File: config.mk
export PLATFORM = asap7
export DESIGN_NAME = addsub_accum_ctrl_flat
export DESIGN_NICKNAME = d
export VERILOG_FILES = /design/src/rtl/addsub_pkg.sv /design/src/rtl/addsub_accum_ctrl_if.sv /design/src/rtl/addsub_flags.sv /design/src/rtl/addsub_accum_ctrl.sv /design/src/flat_wrapper.sv
export SDC_FILE = /design/constraint.sdc
export NUM_CORES = 1
export LEC_CHECK = 0
export BUFFER_PORTS_ARGS = -buffer_cell BUFx2_ASAP7_75t_R
export CAP_MARGIN = 20
export CORE_MARGIN = 2
export CORE_UTILIZATION = 45
export CORNER = BC
export DETAILED_ROUTE_END_ITERATION = 10
export PLACE_DENSITY = 0.73
export SYNTH_ARGS = -nofsm -noshare
export SYNTH_HDL_FRONTEND = slang
export SYNTH_HIERARCHICAL = 1
export SYNTH_MINIMUM_KEEP_SIZE = 0
export SYNTH_SLANG_ARGS = --single-unit
File: constraint.sdc
# times in ps, capacitances in fF
create_clock -name clk -period 305 [get_ports clk]
set_clock_uncertainty 10 [all_clocks]
set_input_delay 30.5 -clock clk [delete_from_list [all_inputs] [get_ports clk]]
set_output_delay 30.5 -clock clk [all_outputs]
set_load 10 [all_outputs]
File: src/rtl/addsub_pkg.sv
// addsub_pkg: shared opcode/state encodings and datapath width for the accumulator front end.
package addsub_pkg;
  typedef enum logic [1:0] {OP_LOAD, OP_ADD, OP_SUB, OP_CLEAR} op_e;
  typedef enum logic [1:0] {IDLE, EXEC, WB, RESP} state_e;
  localparam int ADDSUB_WIDTH = 4;
endpackage

File: src/rtl/addsub_accum_ctrl_if.sv
// addsub_accum_ctrl_if: command and response handshakes of the accumulator controller.
interface addsub_accum_ctrl_if #(parameter int WIDTH = 4, parameter int CNT_WIDTH = 8);
  logic                 in_valid;
  logic                 in_ready;
  logic [1:0]           in_op;
  logic [WIDTH-1:0]     in_data;
  logic                 out_valid;
  logic                 out_ready;
  logic [WIDTH-1:0]     acc_out;
  logic                 carry_flag;
  logic                 ovf_flag;
  logic [CNT_WIDTH-1:0] op_count;
  modport master (
    output in_valid, in_op, in_data, out_ready,
    input  in_ready, out_valid, acc_out, carry_flag, ovf_flag, op_count
  );
  modport slave (
    input  in_valid, in_op, in_data, out_ready,
    output in_ready, out_valid, acc_out, carry_flag, ovf_flag, op_count
  );
endinterface

File: src/rtl/addsub_flags.sv
// addsub_flags: two's-complement overflow from the sign bits of a, b, result and the subtract select.
module addsub_flags (
  input  logic a,
  input  logic b,
  input  logic m,
  input  logic r,
  output logic ovf
);
  logic be;
  assign be  = m ^ b;
  assign ovf = (a == be) && (r != a);
endmodule

File: src/rtl/addsub_accum_ctrl.sv
// addsub_accum_ctrl: handshake-driven accumulator sequencing an external 4-bit adder/subtractor.
module addsub_accum_ctrl
  import addsub_pkg::*;
#(
  parameter int WIDTH     = ADDSUB_WIDTH,
  parameter int CNT_WIDTH = 8
) (
  input  logic             clk,
  input  logic             reset,
  addsub_accum_ctrl_if.slave bus,
  output logic [WIDTH-1:0] av_o,
  output logic [WIDTH-1:0] bv_o,
  output logic             m_o,
  input  logic [WIDTH-1:0] resultv_i,
  input  logic             cout_i
);
  state_e               state, nstate;
  op_e                  op_q;
  logic [WIDTH-1:0]     data_q, acc;
  logic                 carry, ovf, ovf_n, accept, in_arith, q_arith;
  logic [CNT_WIDTH-1:0] cnt;
  // ADD (01) and SUB (10) are the only opcodes whose bits differ
  assign in_arith = ^bus.in_op;
  assign q_arith  = (op_q == OP_ADD) || (op_q == OP_SUB);
  assign accept   = bus.in_valid && bus.in_ready;
  always_comb begin
    nstate = state;
    nstate = state == IDLE ? (bus.in_valid ? (in_arith ? EXEC : WB) : IDLE)
           : state == EXEC ? WB
           : state == WB   ? RESP
           : (bus.out_ready ? IDLE : RESP);
  end
  always_ff @(posedge clk) begin
    if (reset) begin
      state  <= IDLE;
      op_q   <= OP_LOAD;
      data_q <= '0;
      acc    <= '0;
      carry  <= 1'b0;
      ovf    <= 1'b0;
      cnt    <= '0;
      av_o   <= '0;
      bv_o   <= '0;
      m_o    <= 1'b0;
    end else begin
      state <= nstate;
      if (accept) begin
        op_q   <= op_e'(bus.in_op);
        data_q <= bus.in_data;
      end
      if (accept && in_arith) begin
        av_o <= acc;
        bv_o <= bus.in_data;
        m_o  <= bus.in_op == OP_SUB;
      end
      if (state == WB) begin
        acc   <= q_arith ? resultv_i : (op_q == OP_LOAD ? data_q : '0);
        carry <= q_arith && cout_i;
        ovf   <= q_arith && ovf_n;
        cnt   <= &cnt ? cnt : cnt + 1'b1;
      end
    end
  end
  addsub_flags u_flags (
    .a  (av_o[WIDTH-1]),
    .b  (bv_o[WIDTH-1]),
    .m  (m_o),
    .r  (resultv_i[WIDTH-1]),
    .ovf(ovf_n)
  );
  assign bus.in_ready   = state == IDLE;
  assign bus.out_valid  = state == RESP;
  assign bus.acc_out    = acc;
  assign bus.carry_flag = carry;
  assign bus.ovf_flag   = ovf;
  assign bus.op_count   = cnt;
endmodule

File: src/flat_wrapper.sv
// flat-port wrapper written by rule: the top's interface ports become plain ports
module addsub_accum_ctrl_flat import addsub_pkg::*;
#(
  parameter int WIDTH     = ADDSUB_WIDTH,
  parameter int CNT_WIDTH = 8
)
  (clk, reset, av_o, bv_o, m_o, resultv_i, cout_i, bus_in_valid, bus_in_op, bus_in_data, bus_out_ready, bus_in_ready, bus_out_valid, bus_acc_out, bus_carry_flag, bus_ovf_flag, bus_op_count);
  addsub_accum_ctrl_if #(.WIDTH(WIDTH), .CNT_WIDTH(CNT_WIDTH)) bus_i ();
  input  logic clk;
  input  logic reset;
  output logic [WIDTH-1:0] av_o;
  output logic [WIDTH-1:0] bv_o;
  output logic m_o;
  input  logic [WIDTH-1:0] resultv_i;
  input  logic cout_i;
  input wire logic [$bits(bus_i.in_valid)-1:0] bus_in_valid;
  input wire logic [$bits(bus_i.in_op)-1:0] bus_in_op;
  input wire logic [$bits(bus_i.in_data)-1:0] bus_in_data;
  input wire logic [$bits(bus_i.out_ready)-1:0] bus_out_ready;
  output wire logic [$bits(bus_i.in_ready)-1:0] bus_in_ready;
  output wire logic [$bits(bus_i.out_valid)-1:0] bus_out_valid;
  output wire logic [$bits(bus_i.acc_out)-1:0] bus_acc_out;
  output wire logic [$bits(bus_i.carry_flag)-1:0] bus_carry_flag;
  output wire logic [$bits(bus_i.ovf_flag)-1:0] bus_ovf_flag;
  output wire logic [$bits(bus_i.op_count)-1:0] bus_op_count;
  assign bus_i.in_valid = bus_in_valid;
  assign bus_i.in_op = bus_in_op;
  assign bus_i.in_data = bus_in_data;
  assign bus_i.out_ready = bus_out_ready;
  assign bus_in_ready = bus_i.in_ready;
  assign bus_out_valid = bus_i.out_valid;
  assign bus_acc_out = bus_i.acc_out;
  assign bus_carry_flag = bus_i.carry_flag;
  assign bus_ovf_flag = bus_i.ovf_flag;
  assign bus_op_count = bus_i.op_count;
  addsub_accum_ctrl #(.WIDTH(WIDTH), .CNT_WIDTH(CNT_WIDTH)) u_core (.clk(clk), .reset(reset), .bus(bus_i), .av_o(av_o), .bv_o(bv_o), .m_o(m_o), .resultv_i(resultv_i), .cout_i(cout_i));
endmodule
# Yosys cells after proc, flatten, opt, wreduce, memory -nomap -nowiden
# Index checks and enable logic that the tools add are counted.
# totals
register_bits,31
inputBits,15
out_inout_bits,25
word_cells,40
# op_classes
add_sub_neg,1
eq_ne,8
mux,8
n_bitwise,2
n_reduce_logical,11
# op_table
cell,count
$mux 2,6
$add 8x1->8 const B,1
$eq 2x2->1 const B,4
$mux 4,2
$reduce_and 8->1,1
$logic_and 1x1->1,5
$eq 2x1->1 const B,2
$logic_not 2->1,2
$reduce_and 2->1,1
$reduce_xor 2->1,1
$eq 1x1->1,1
$logic_or 1x1->1,1
$ne 1x1->1,1
$not 1->1,1
$xor 1x1->1,1

# Logic depth before layout (Yosys ltp)
# Gate-level depths: netlist of the first run.
# logic_depth
depth_word,4
depth_mapped,6
ltp_nobuf,6

# Cells and area by module
# Netlist of the first run, hierarchy kept.
# modules_own_cells
mod,n_inst,cells_each,area_per_inst_um2,seq_area_each_um2
addsub_accum_ctrl,1,175,21.403,9.040
addsub_flags,1,5,0.539,0.000

# Least setup slack after synthesis of the first run
# OpenSTA, ideal clock, no wires.
# synth_timing
kind,register to register
startpoint,register u_core.m_o
endpoint,register u_core.ovf (netlist: u_core/bus.ovf_flag)
setup_time_ps,15.1
arrival_time_ps,167.0
t_required_ps,279.9
slack_ps,112.9
path_stages_with_launch,7
path_buffers,0
synth_period_minus_slack_ps,192.1
path_cell_list,DFFHQNx1 INVx1 XOR2x2 OR3x1 NAND2x1 AND3x1 OA21x2
# synth_via
elab_chain_len,4
# synth_lines
item,line_no,source
start: declaration,addsub_accum_ctrl.sv:13,"output logic m_o,"
start signal: assignment,addsub_accum_ctrl.sv:44,m_o <= 1'b0;
start signal: assignment,addsub_accum_ctrl.sv:54,m_o <= bus.in_op == OP_SUB;
$xor 1x1->1,addsub_flags.sv:10,assign be = m ^ b;
$eq 1x1->1,addsub_flags.sv:11,assign ovf = (a == be) && (r != a);
$logic_and 1x1->1,addsub_flags.sv:11,
via u_core.ovf_n,addsub_accum_ctrl.sv:20,"logic carry, ovf, ovf_n, accept, in_arith, q_arith;"
$logic_and 1x1->1,addsub_accum_ctrl.sv:59,ovf <= q_arith && ovf_n;
end signal: assignment,addsub_accum_ctrl.sv:59,
end: declaration,addsub_accum_ctrl.sv:20,
# The timed path passes the listed nets, and every way through them passes these cells.
# A chain may end at the register's enable or synchronous reset.

# Final worst setup path of the first run
# layout_timing
startpoint,register u_core.state[0]
endpoint,register u_core.av_o[1]
# layout_via
elab_chain_len,3
# layout_lines
item,line_no,source
start: declaration,addsub_accum_ctrl.sv:17,"state_e state, nstate;"
start signal: assignment,addsub_accum_ctrl.sv:46,state <= nstate;
$logic_not 2->1,addsub_accum_ctrl.sv:71,assign bus.in_ready = state == IDLE;
$logic_and 1x1->1,addsub_accum_ctrl.sv:25,assign accept = bus.in_valid && bus.in_ready;
$logic_and 1x1->1,addsub_accum_ctrl.sv:51,if (accept && in_arith) begin
end signal: assignment,addsub_accum_ctrl.sv:42,av_o <= '0;
end signal: assignment,addsub_accum_ctrl.sv:52,av_o <= acc;
end: declaration,addsub_accum_ctrl.sv:11,"output logic [WIDTH-1:0] av_o,"
# Every way passes these cells.

==> impl_metrics.yaml, run 1 <==
sta:
  final_hold_viol_count: 0
  clock.fmax_ghz: 4.72
  maxSlewViolCount: 0
  finalSetupTns_ps: 0
  min_period_over_period_pct: 69.5
  fin_ws_ps: 93.1
  slew_headroom_pct: 65.7
  fin_crit_ps: 212
  worstMarginPinSlew_ps: 110
  setup_viol: 0
  holdWs_ps: 1.88
  rsz0062_at_grt: "no"
detailed_routing:
  drt-total-wl_um: 446
  ant_nets: 0
  drtPass1Iterations: 4
  drt_first_iter_violations: 29
  viasPerCell: 6.05
  drc_errors: 0
  routedWlPerCell_um: 1.63
  num_vias: 1659
global_route:
  overflow: 0
  grt_max_degree: 28
  grt_pass1_wl_um: 701
  track_usage_pct: 4.45
  first_global_vias: 1423
power:
  p_total_mw: 0.436
  p_leak_nw: 16.6
  ir_drop_v: 0.00291
  powerDensity_nw_per_um2: 16300
logic_synthesis:
  syn_area_per_cell_sq_um: 0.122
  synth_fp_nets: 195
  synth_seq_area_share_pct: 41.2
  ys_ff_latch: 31
  synthDistinctLibCells: 22
  ys_warn_count: 34
  synth_cells: 180
  syn_area_sq_um: 21.9
clock_network:
  post-cts-setup-buffers: 0
  clock-sinks: 31
  postCtsHoldBufs: 2
  clkSlewWorstSetupHoldPaths_ps: 24
  cts_buffers: 5
  tritoncts: "done"
  cts_root_buffer: "BUFx2"
  clockBufferDepth: 2
  cts_resized: 0
  htree_levels: 2
  clk_latency_ps: 37
floorplan:
  fp.dieArea_sq_um: 121
  die_x_um: 11.0
  start_util_pct: 47.0
  dieHeight_um: 11.0
  core_sq_um: 46.7
  num_io_pins: 40
  std_cell_rows: 25
min_path:
  hp-class: "primary input to flop"
  whs_path_depth: 2
setup_path:
  cp-end-kind: "flop"
  crit_fanout: 16
  cpMaxStageDelayCell: "DFFHQNx1"
  path_delay_family: "simple AND/OR/NAND/NOR gates"
  cp.depth: 3
  crit_type: "flop to flop"
  cp_slowest_stage_delay_ps: 63
  cp.required_ps: 324
  r2r_cells: 3
  start_kind: "flop"
  critical_path.n_buffers_inverters: 0
  crit_chain: "AND3x1 > NAND2x1 > OA211x2"
  cp.arrival_ps: 231
finish:
  nFillCells: 275
  drive_above_1_share_pct: 46.9
  area_growth_pct: 22.1
  final_cell_mix: "48 x BUFx2, 34 x INVx1, 31 x DFFHQNx1, 22 x OA211x2, 20 x AO21x1"
  antennaDiodeCount: 0
  layout_commonest_cell: "BUFx2"
  nNetsFinal: 238
  finalNonFillerCells: 274
  seq_area_sq_um: 9.04
  multi_input_area_sq_um: 10.9
job:
  drv_cap: 0
place:
  placed_cells: 262
  post-dp-hpwl_um: 346
  gp_congestion: 0.518
  place_ws_ps: 95.9
  io_buffers: 39
outcome:
  status: "finished clean"
where the power goes:
group | internal (mW) | switching (mW) | leakage, nW
sequential | 0.175 | 0.0100 | 5.05
clock | 0.0537 | 0.0555 | 0.582
combinational | 0.0589 | 0.0829 | 11.0
cells by family after synthesis:
group | synth area share (%)
AO/OA/AOI/OAI | 28.2
XOR/XNOR | 2.19
buffers and inverters | 9.17
flip-flops | 41.2
AND/OR/NAND/NOR | 19.3
synth_stat cells:
library cell | number | share of area, %
NOR2x1 | 5 | 2.0
OA21x2 | 10 | 4.7
BUFx3 | 1 | 0.40
INVx1 | 34 | 6.8
OR4x1 | 2 | 0.93
DFFHQNx1 | 31 | 41
OR2x2 | 3 | 1.2
AND3x1 | 5 | 2.0
OAI21x1 | 3 | 1.6
BUFx2 | 6 | 2.0
OAI22x1 | 1 | 0.66
OA211x2 | 22 | 12
OR4x2 | 1 | 0.53
OR5x1 | 2 | 1.1
NAND2x1 | 8 | 3.2
AND3x2 | 1 | 0.47
AOI21x1 | 3 | 1.6
XOR2x2 | 3 | 2.2
AO21x1 | 20 | 8.0
OR3x1 | 4 | 1.6
NAND3x1 | 1 | 0.73
AND2x2 | 14 | 5.6
final cells by class:
cell class	instances	area share (%)
Clock buffer	7	2.67
Clock inverter	1	0.272
Inverter	34	5.55
Multi-Input combinational cell	108	40.6
Sequential cell	31	33.7
Tap cell	50	5.44
Timing Repair Buffer	43	11.7
per-layer routing:
metal	global-route usage [%]	wire, um	vias up
M2	9.93	184	853
M7	0	0	-
M1	-	-	689
M5	1.72	22	0
M4	2.36	40	29
M3	7.84	198	88
M6	0	0	0
path summary, 6_finish.rpt:
check        slack, ps                        from                           to
max                 93  u_core/state[0]$_SDFF_PP0_  u_core/av_o[1]$_SDFFE_PP0P_
min                  2              bus_in_data[1]  u_core/bv_o[1]$_SDFFE_PP0P_
max reg2reg         93  u_core/state[0]$_SDFF_PP0_  u_core/av_o[1]$_SDFFE_PP0P_
min reg2reg         37     u_core/m_o$_SDFFE_PP0P_      u_core/m_o$_SDFFE_PP0P_
sequential cells by signal (all words and copies together), names as in the netlist:
name	flops
u_core/bv_o	4
u_core/m_o	1
u_core/bus.op_count	8
u_core/op_q	2
u_core/av_o	4
u_core/data_q	4
u_core/bus.acc_out	4
u_core/bus.carry_flag	1
u_core/bus.ovf_flag	1
u_core/state	2
through the flow:
stage	instance area [sq um]	util, %
after global routing	26.8	57.4
after floorplan	21.9	-
final	26.8	57.4
after detailed placement	25.7	55.1
after global placement	25.7	55.1
after CTS	26.7	57.1
(Power assumes the default switching activity.)
==> inputs of run 2 (changes only) <==
--- a/config.mk
+++ b/config.mk
@@ -5,13 +5,14 @@
 export SDC_FILE = /design/constraint.sdc
 export NUM_CORES = 1
 export LEC_CHECK = 0
+export ABC_AREA = 1
 export BUFFER_PORTS_ARGS = -buffer_cell BUFx2_ASAP7_75t_R
 export CAP_MARGIN = 20
 export CORE_MARGIN = 2
 export CORE_UTILIZATION = 45
 export CORNER = BC
 export DETAILED_ROUTE_END_ITERATION = 10
-export PLACE_DENSITY = 0.73
+export PLACE_DENSITY = 0.72
 export SYNTH_ARGS = -nofsm -noshare
 export SYNTH_HDL_FRONTEND = slang
 export SYNTH_HIERARCHICAL = 1
==> constraint.sdc (replaced) <==
# times in ps, capacitances in fF
create_clock -name clk -period 210 [get_ports clk]
set_clock_uncertainty 10 [all_clocks]
set_input_delay 21 -clock clk [delete_from_list [all_inputs] [get_ports clk]]
set_output_delay 21 -clock clk [all_outputs]
set_load 10 [all_outputs]
==> impl_metrics.yaml, run 2 <==
finish:
  area_growth_pct: 25.7
  final_cell_mix: "67 x BUFx2, 31 x INVx1, 31 x DFFHQNx1, 20 x NOR2x1, 20 x AOI21x1"
  drive_above_1_share_pct: 38.8
  nNetsFinal: 269
  multi_input_area_sq_um: 13.0
  seq_area_sq_um: 9.04
  nFillCells: 309
  antennaDiodeCount: 0
  largest_reg_flops: 8
  layout_commonest_cell: "BUFx2"
  utilization_pct: 59.6
detailed_routing:
  drtPass1Iterations: 2
  num_vias: 1653
  drt-total-wl_um: 432
  drc_errors: 0
  routedWlPerCell_um: 1.41
  viasPerCell: 5.38
  ant_nets: 0
  drt_first_iter_violations: 59
setup_path:
  cp-end-kind: "output pin"
  crit_type: "flop to output pin"
  cpMaxStageDelayCell: "DFFHQNx1"
  cp.arrival_ps: 149
  start_kind: "flop"
  cp_slowest_stage_delay_ps: 57
  crit_chain: "AND2x2 > BUFx2"
  cp.required_ps: 179
  critical_path.n_buffers_inverters: 1
  crit_fanout: 6
  path_delay_family: "flip-flops"
floorplan:
  die_x_um: 11.3
  core_sq_um: 51.2
  fp.dieArea_sq_um: 129
  dieHeight_um: 11.3
  num_io_pins: 40
  start_util_pct: 47.4
  std_cell_rows: 26
clock_network:
  tritoncts: "done"
  clockBufferDepth: 2
  cts_buffers: 5
  clk_latency_ps: 37
  post-cts-setup-buffers: 0
  cts_root_buffer: "BUFx2"
  cts_resized: 0
  postCtsHoldBufs: 21
  htree_levels: 2
  clock-sinks: 31
  clkSlewWorstSetupHoldPaths_ps: 23
logic_synthesis:
  synth_fp_nets: 204
  synth_common_cells: "31 x DFFHQNx1, 31 x INVx1, 20 x AOI21x1, 20 x NOR2x1, 17 x NAND2x1"
  synth_seq_area_share_pct: 37.3
  synth_flop_cell: "DFFHQNx1"
  synth_compound_area_share_pct: 26.4
  synthDistinctLibCells: 25
  netlist_top_cells_area: "DFFHQNx1 37%, AOI21x1 9.6%, OAI21x1 7.7%"
  yosys.area_share.simple_pct: 25.2
  synth.top_cell.area_share_pct: 37.3
  synth_xor_area_share_pct: 2.04
  syn_area_sq_um: 24.3
  synth_comb_area_leader: "compound AO/OA/AOI/OAI gates"
  ys_ff_latch: 31
  synth_fa_ha_area_share_pct: 0
  yosys.area.top_type: "DFFHQNx1"
  async_flop_share_pct: 0
  synth_cells: 189
  ys_warn_count: 34
  syn_area_per_cell_sq_um: 0.128
sta:
  worstMarginPinSlew_ps: 83.3
  holdWs_ps: 1.09
  setup_viol: 0
  rsz0062_at_grt: "no"
  finalSetupTns_ps: 0
  slew_headroom_pct: 74.0
  maxSlewViolCount: 0
  clock.fmax_ghz: 5.56
  final_hold_viol_count: 0
  fin_crit_ps: 180
  min_period_over_period_pct: 85.6
power:
  p_total_mw: 0.647
  powerDensity_nw_per_um2: 21200
  ir_drop_v: 0.00399
  p_leak_nw: 17.0
global_route:
  overflow: 0
  grt_pass1_wl_um: 725
  track_usage_pct: 4.35
  first_global_vias: 1581
  grt_max_degree: 20
outcome:
  status: "finished clean"
job:
  drv_cap: 0
place:
  io_buffers: 39
  post-dp-hpwl_um: 339
  gp_congestion: 0.505
min_path:
  hp-class: "primary input to flop"
-- run 2: changes by cell type in the layout (fill, tap and decap cells not counted), moves of 4 or more --
cell / before / now
NOR3x1: 0 / 4
OR3x1: 4 / 0
NAND2x1: 8 / 17
NAND2x2: 0 / 4
AND2x2: 14 / 4
OA211x2: 22 / 0
AOI21x1: 3 / 20
BUFx2: 48 / 67
NOR2x1: 5 / 20
AO21x1: 20 / 11
OAI21x1: 3 / 16
-- run 2: path summary, 6_finish.rpt --
path                                                    start                                  to  slack (ps)  cells after the start
worst min register to register  u_core/data_q[2]$_SDFFE_PP0P_       u_core/data_q[2]$_SDFFE_PP0P_          26                      1
worst min-delay path                             resultv_i[3]  u_core/bus.acc_out[3]$_SDFFE_PP0P_           1                      4
worst max-delay path               u_core/state[1]$_SDFF_PP0_                        bus_in_ready          30                      2
worst max register to register     u_core/state[1]$_SDFF_PP0_         u_core/av_o[1]$_SDFFE_PP0P_          37                      4
-- run 2: metrics by stage --
stage	cell area (sq um)	worst slack, ps	std cells
6_report	30.5	30.2	307
5_1_grt	30.5	23.2	307
2_1_floorplan	24.3	29.4	189
4_1_cts	30.3	28.5	305
3_5_place_dp	28.0	37.8	276
3_3_place_gp	28.0	39.5	276
-- run 2: metal layers --
metal | vias to the layer above | track usage [%] | wire length [um]
M1 | 726 | - | -
M2 | 839 | 9.62 | 181
M3 | 63 | 7.81 | 190
M4 | 25 | 2.23 | 44
M5 | 0 | 1.67 | 16
M6 | 0 | 0 | 0
M7 | - | 0 | 0
-- run 2: where the power goes --
group          internal (mW)  switching, mW  leakage [nW]  total (mW)
logic                 0.0751          0.138          11.3       0.213
registers              0.256         0.0195          5.05       0.275
clock network         0.0780         0.0809         0.582       0.159
-- run 2: layout make-up --
class / count / area share [%]
multi-input combinational: 120 / 42.8
tap: 52 / 4.97
clock inverter: 1 / 0.239
timing repair buffer: 64 / 15.4
sequential: 31 / 29.7
inverter: 32 / 4.64
clock buffer: 7 / 2.34
-- run 2: logic make-up (layout without fill, tap and decap cells) --
kind of cell	after synthesis	in the layout
simple gates	59	59
compound gates	58	58
buf+inv	38	104
flops	31	31
xor+xnor	3	3
-- run 2: worst register-to-register path: stages, from the launching register on --
cell and delay, ps:
DFFHQNx1 57, AND3x4 30, NAND2x2 32, OAI21x1 22, AOI21x1 12
==> inputs of run 3 (changes only) <==
--- a/config.mk
+++ b/config.mk
@@ -12,7 +12,7 @@
 export CORE_UTILIZATION = 45
 export CORNER = BC
 export DETAILED_ROUTE_END_ITERATION = 10
-export PLACE_DENSITY = 0.72
+export PLACE_DENSITY = 0.74
 export SYNTH_ARGS = -nofsm -noshare
 export SYNTH_HDL_FRONTEND = slang
 export SYNTH_HIERARCHICAL = 1
==> constraint.sdc (replaced) <==
# times in ps, capacitances in fF
create_clock -name clk -period 160 [get_ports clk]
set_clock_uncertainty 10 [all_clocks]
set_input_delay 16 -clock clk [delete_from_list [all_inputs] [get_ports clk]]
set_output_delay 16 -clock clk [all_outputs]
set_load 10 [all_outputs]
==> impl_metrics.yaml, run 3 (synthesis gave the netlist of run 2 again) <==
outcome:
  status: "finished clean"
place:
  placed_cell_area_sq_um: 29.2
  io_buffers: 39
  gp_congestion: 0.522
  post-dp-hpwl_um: 352
  place_ws_ps: 5.41
finish:
  nNetsFinal: 294
  antennaDiodeCount: 0
  final_area_sq_um: 33.5
  multi_input_area_sq_um: 13.3
  layout_commonest_cell: "BUFx2"
  final_cell_mix: "64 x BUFx2, 31 x DFFHQNx1, 23 x BUFx3, 23 x INVx1, 20 x AOI21x1"
  largest_reg_flops: 8
  seq_area_sq_um: 9.04
  nFillCells: 281
  area_growth_pct: 38.0
  drive_above_1_share_pct: 47.5
clock_network:
  cts_root_buffer: "BUFx2"
  clkSlewWorstSetupHoldPaths_ps: 25
  cts_buffers: 5
  clock-sinks: 31
  tritoncts: "done"
  clockBufferDepth: 2
  htree_levels: 2
  clk_latency_ps: 38
job:
  drv_cap: 0
floorplan:
  core_sq_um: 51.2
  std_cell_rows: 26
  dieHeight_um: 11.3
  die_x_um: 11.3
  num_io_pins: 40
  fp.dieArea_sq_um: 129
  start_util_pct: 47.4
detailed_routing:
  drtPass1Iterations: 3
  drc_errors: 0
  routedWlPerCell_um: 1.45
  num_vias: 1801
  ant_nets: 0
  drt_first_iter_violations: 19
  viasPerCell: 5.42
  drt-total-wl_um: 483
min_path:
  hold_end: "u_core/bv_o[1]$_SDFFE_PP0P_"
  hp-class: "primary input to flop"
  whs_path_depth: 5
  hp-start: "bus_in_data[1]"
setup_path:
  start_kind: "flop"
  crit_type: "flop to output pin"
  timing.rr.end: "u_core/data_q[1]$_SDFFE_PP0P_"
  reg2reg_from: "u_core/state[0]$_SDFF_PP0_"
  worst-r2r-setup-slack_ps: 3
  cp.arrival_ps: 134
  cp-end-kind: "output pin"
  cpMaxStageDelayCell: "DFFHQNx1"
  cp.required_ps: 134
  crit_fanout: 3
  cp_slowest_stage_delay_ps: 43
  crit_chain: "BUFx3 > AND2x4 > BUFx12f"
  r2r_cells: 6
power:
  powerDensity_nw_per_um2: 26900
  p_total_mw: 0.902
  clockPowerShare_pct: 23.2
  ir_drop_v: 0.00543
  p_int_mw: 0.574
  p_leak_nw: 20.8
  share_comb_of_total_power_pct: 37.3
  p_sw_mw: 0.328
  swShare_pct: 36.4
  p_seq_share_pct: 39.5
sta:
  min_period_over_period_pct: 100
  holdWs_ps: 5.18
  maxSlewViolCount: 0
  worstMarginPinSlew_ps: 85.9
  final_hold_viol_count: 0
  rsz0062_at_grt: "yes"
  setup_viol: 0
  slew_headroom_pct: 73.2
  fin_crit_ps: 160
  clock.fmax_ghz: 6.25
  fin_ws_ps: 0.0302
global_route:
  first_global_vias: 1688
  grt_max_degree: 20
  grt_pass1_wl_um: 756
  overflow: 0
  track_usage_pct: 4.64
run 3: critical path, delay by kind of cell (launching register included):
family	cells	cell delay (ps)
AND/OR/NAND/NOR	1	18
buffers and inverters	2	34
flip-flops	1	43
run 3: power groups by stage:
| stage | Combinational, mW | Clock, mW | Sequential [mW] |
|---|---|---|---|
| final | 0.337 | 0.209 | 0.356 |
| after global routing | 0.350 | 0.220 | 0.358 |
| after CTS | 0.316 | 0.213 | 0.356 |
| after detailed placement | 0.287 | 0 | 0.371 |
| after global placement | 0.285 | 0 | 0.370 |
| after floorplan | 0.235 | 0 | 0.369 |
run 3: stage by stage:
step / cells / util (%) / setup TNS (ps)
finish: 332 / 65.4 / 0
CTS: 325 / 63.3 / -0.794
floorplan: 189 / - / -1.79
detailed placement: 288 / 57.0 / 0
global route: 332 / 65.4 / -5.30
global placement: 288 / 57.0 / 0
run 3: how the worst max path moves through the flow:
stage | cells after the start | end | slack (ps) | from
global route | 3 | bus_in_ready | -4 | u_core/state[1]$_SDFF_PP0_
global placement | 4 | u_core/bv_o[0]$_SDFFE_PP0P_ | 6 | u_core/state[0]$_SDFF_PP0_
CTS | 3 | bus_out_valid | -0.8 | u_core/state[1]$_SDFF_PP0_
finish | 3 | bus_in_ready | 0.03 | u_core/state[1]$_SDFF_PP0_
detailed placement | 4 | u_core/bv_o[0]$_SDFFE_PP0P_ | 5 | u_core/state[0]$_SDFF_PP0_
floorplan | 6 | u_core/bus.ovf_flag$_SDFFE_PP0P_ | -2 | u_core/bv_o[3]$_SDFFE_PP0P_
run 3: timing repair:
action                                  CTS  global route
setup buffers                             3             5
cloned                                    0             1
hold buffers                             26             1
gates resized for setup                  10            15
endpoints found under the setup margin    6            15
pin swaps                                 0             2
hold endpoints to repair                 18             1
run 3: final cells by class:
type	count	share of cell area (%)
sequential	31	27.0
clock inverter	1	0.218
multi-input combinational	121	39.7
clock buffer	7	2.13
tap	52	4.53
inverter	32	4.57
timing repair buffer	88	21.8
run 3: layer usage:
layer	up-vias	wire (um)	GRT usage (%)
M7	-	0	0
M3	69	225	8.95
M5	0	22	2.20
M6	0	0	0
M1	777	-	-
M4	26	40	2.17
M2	929	194	9.39
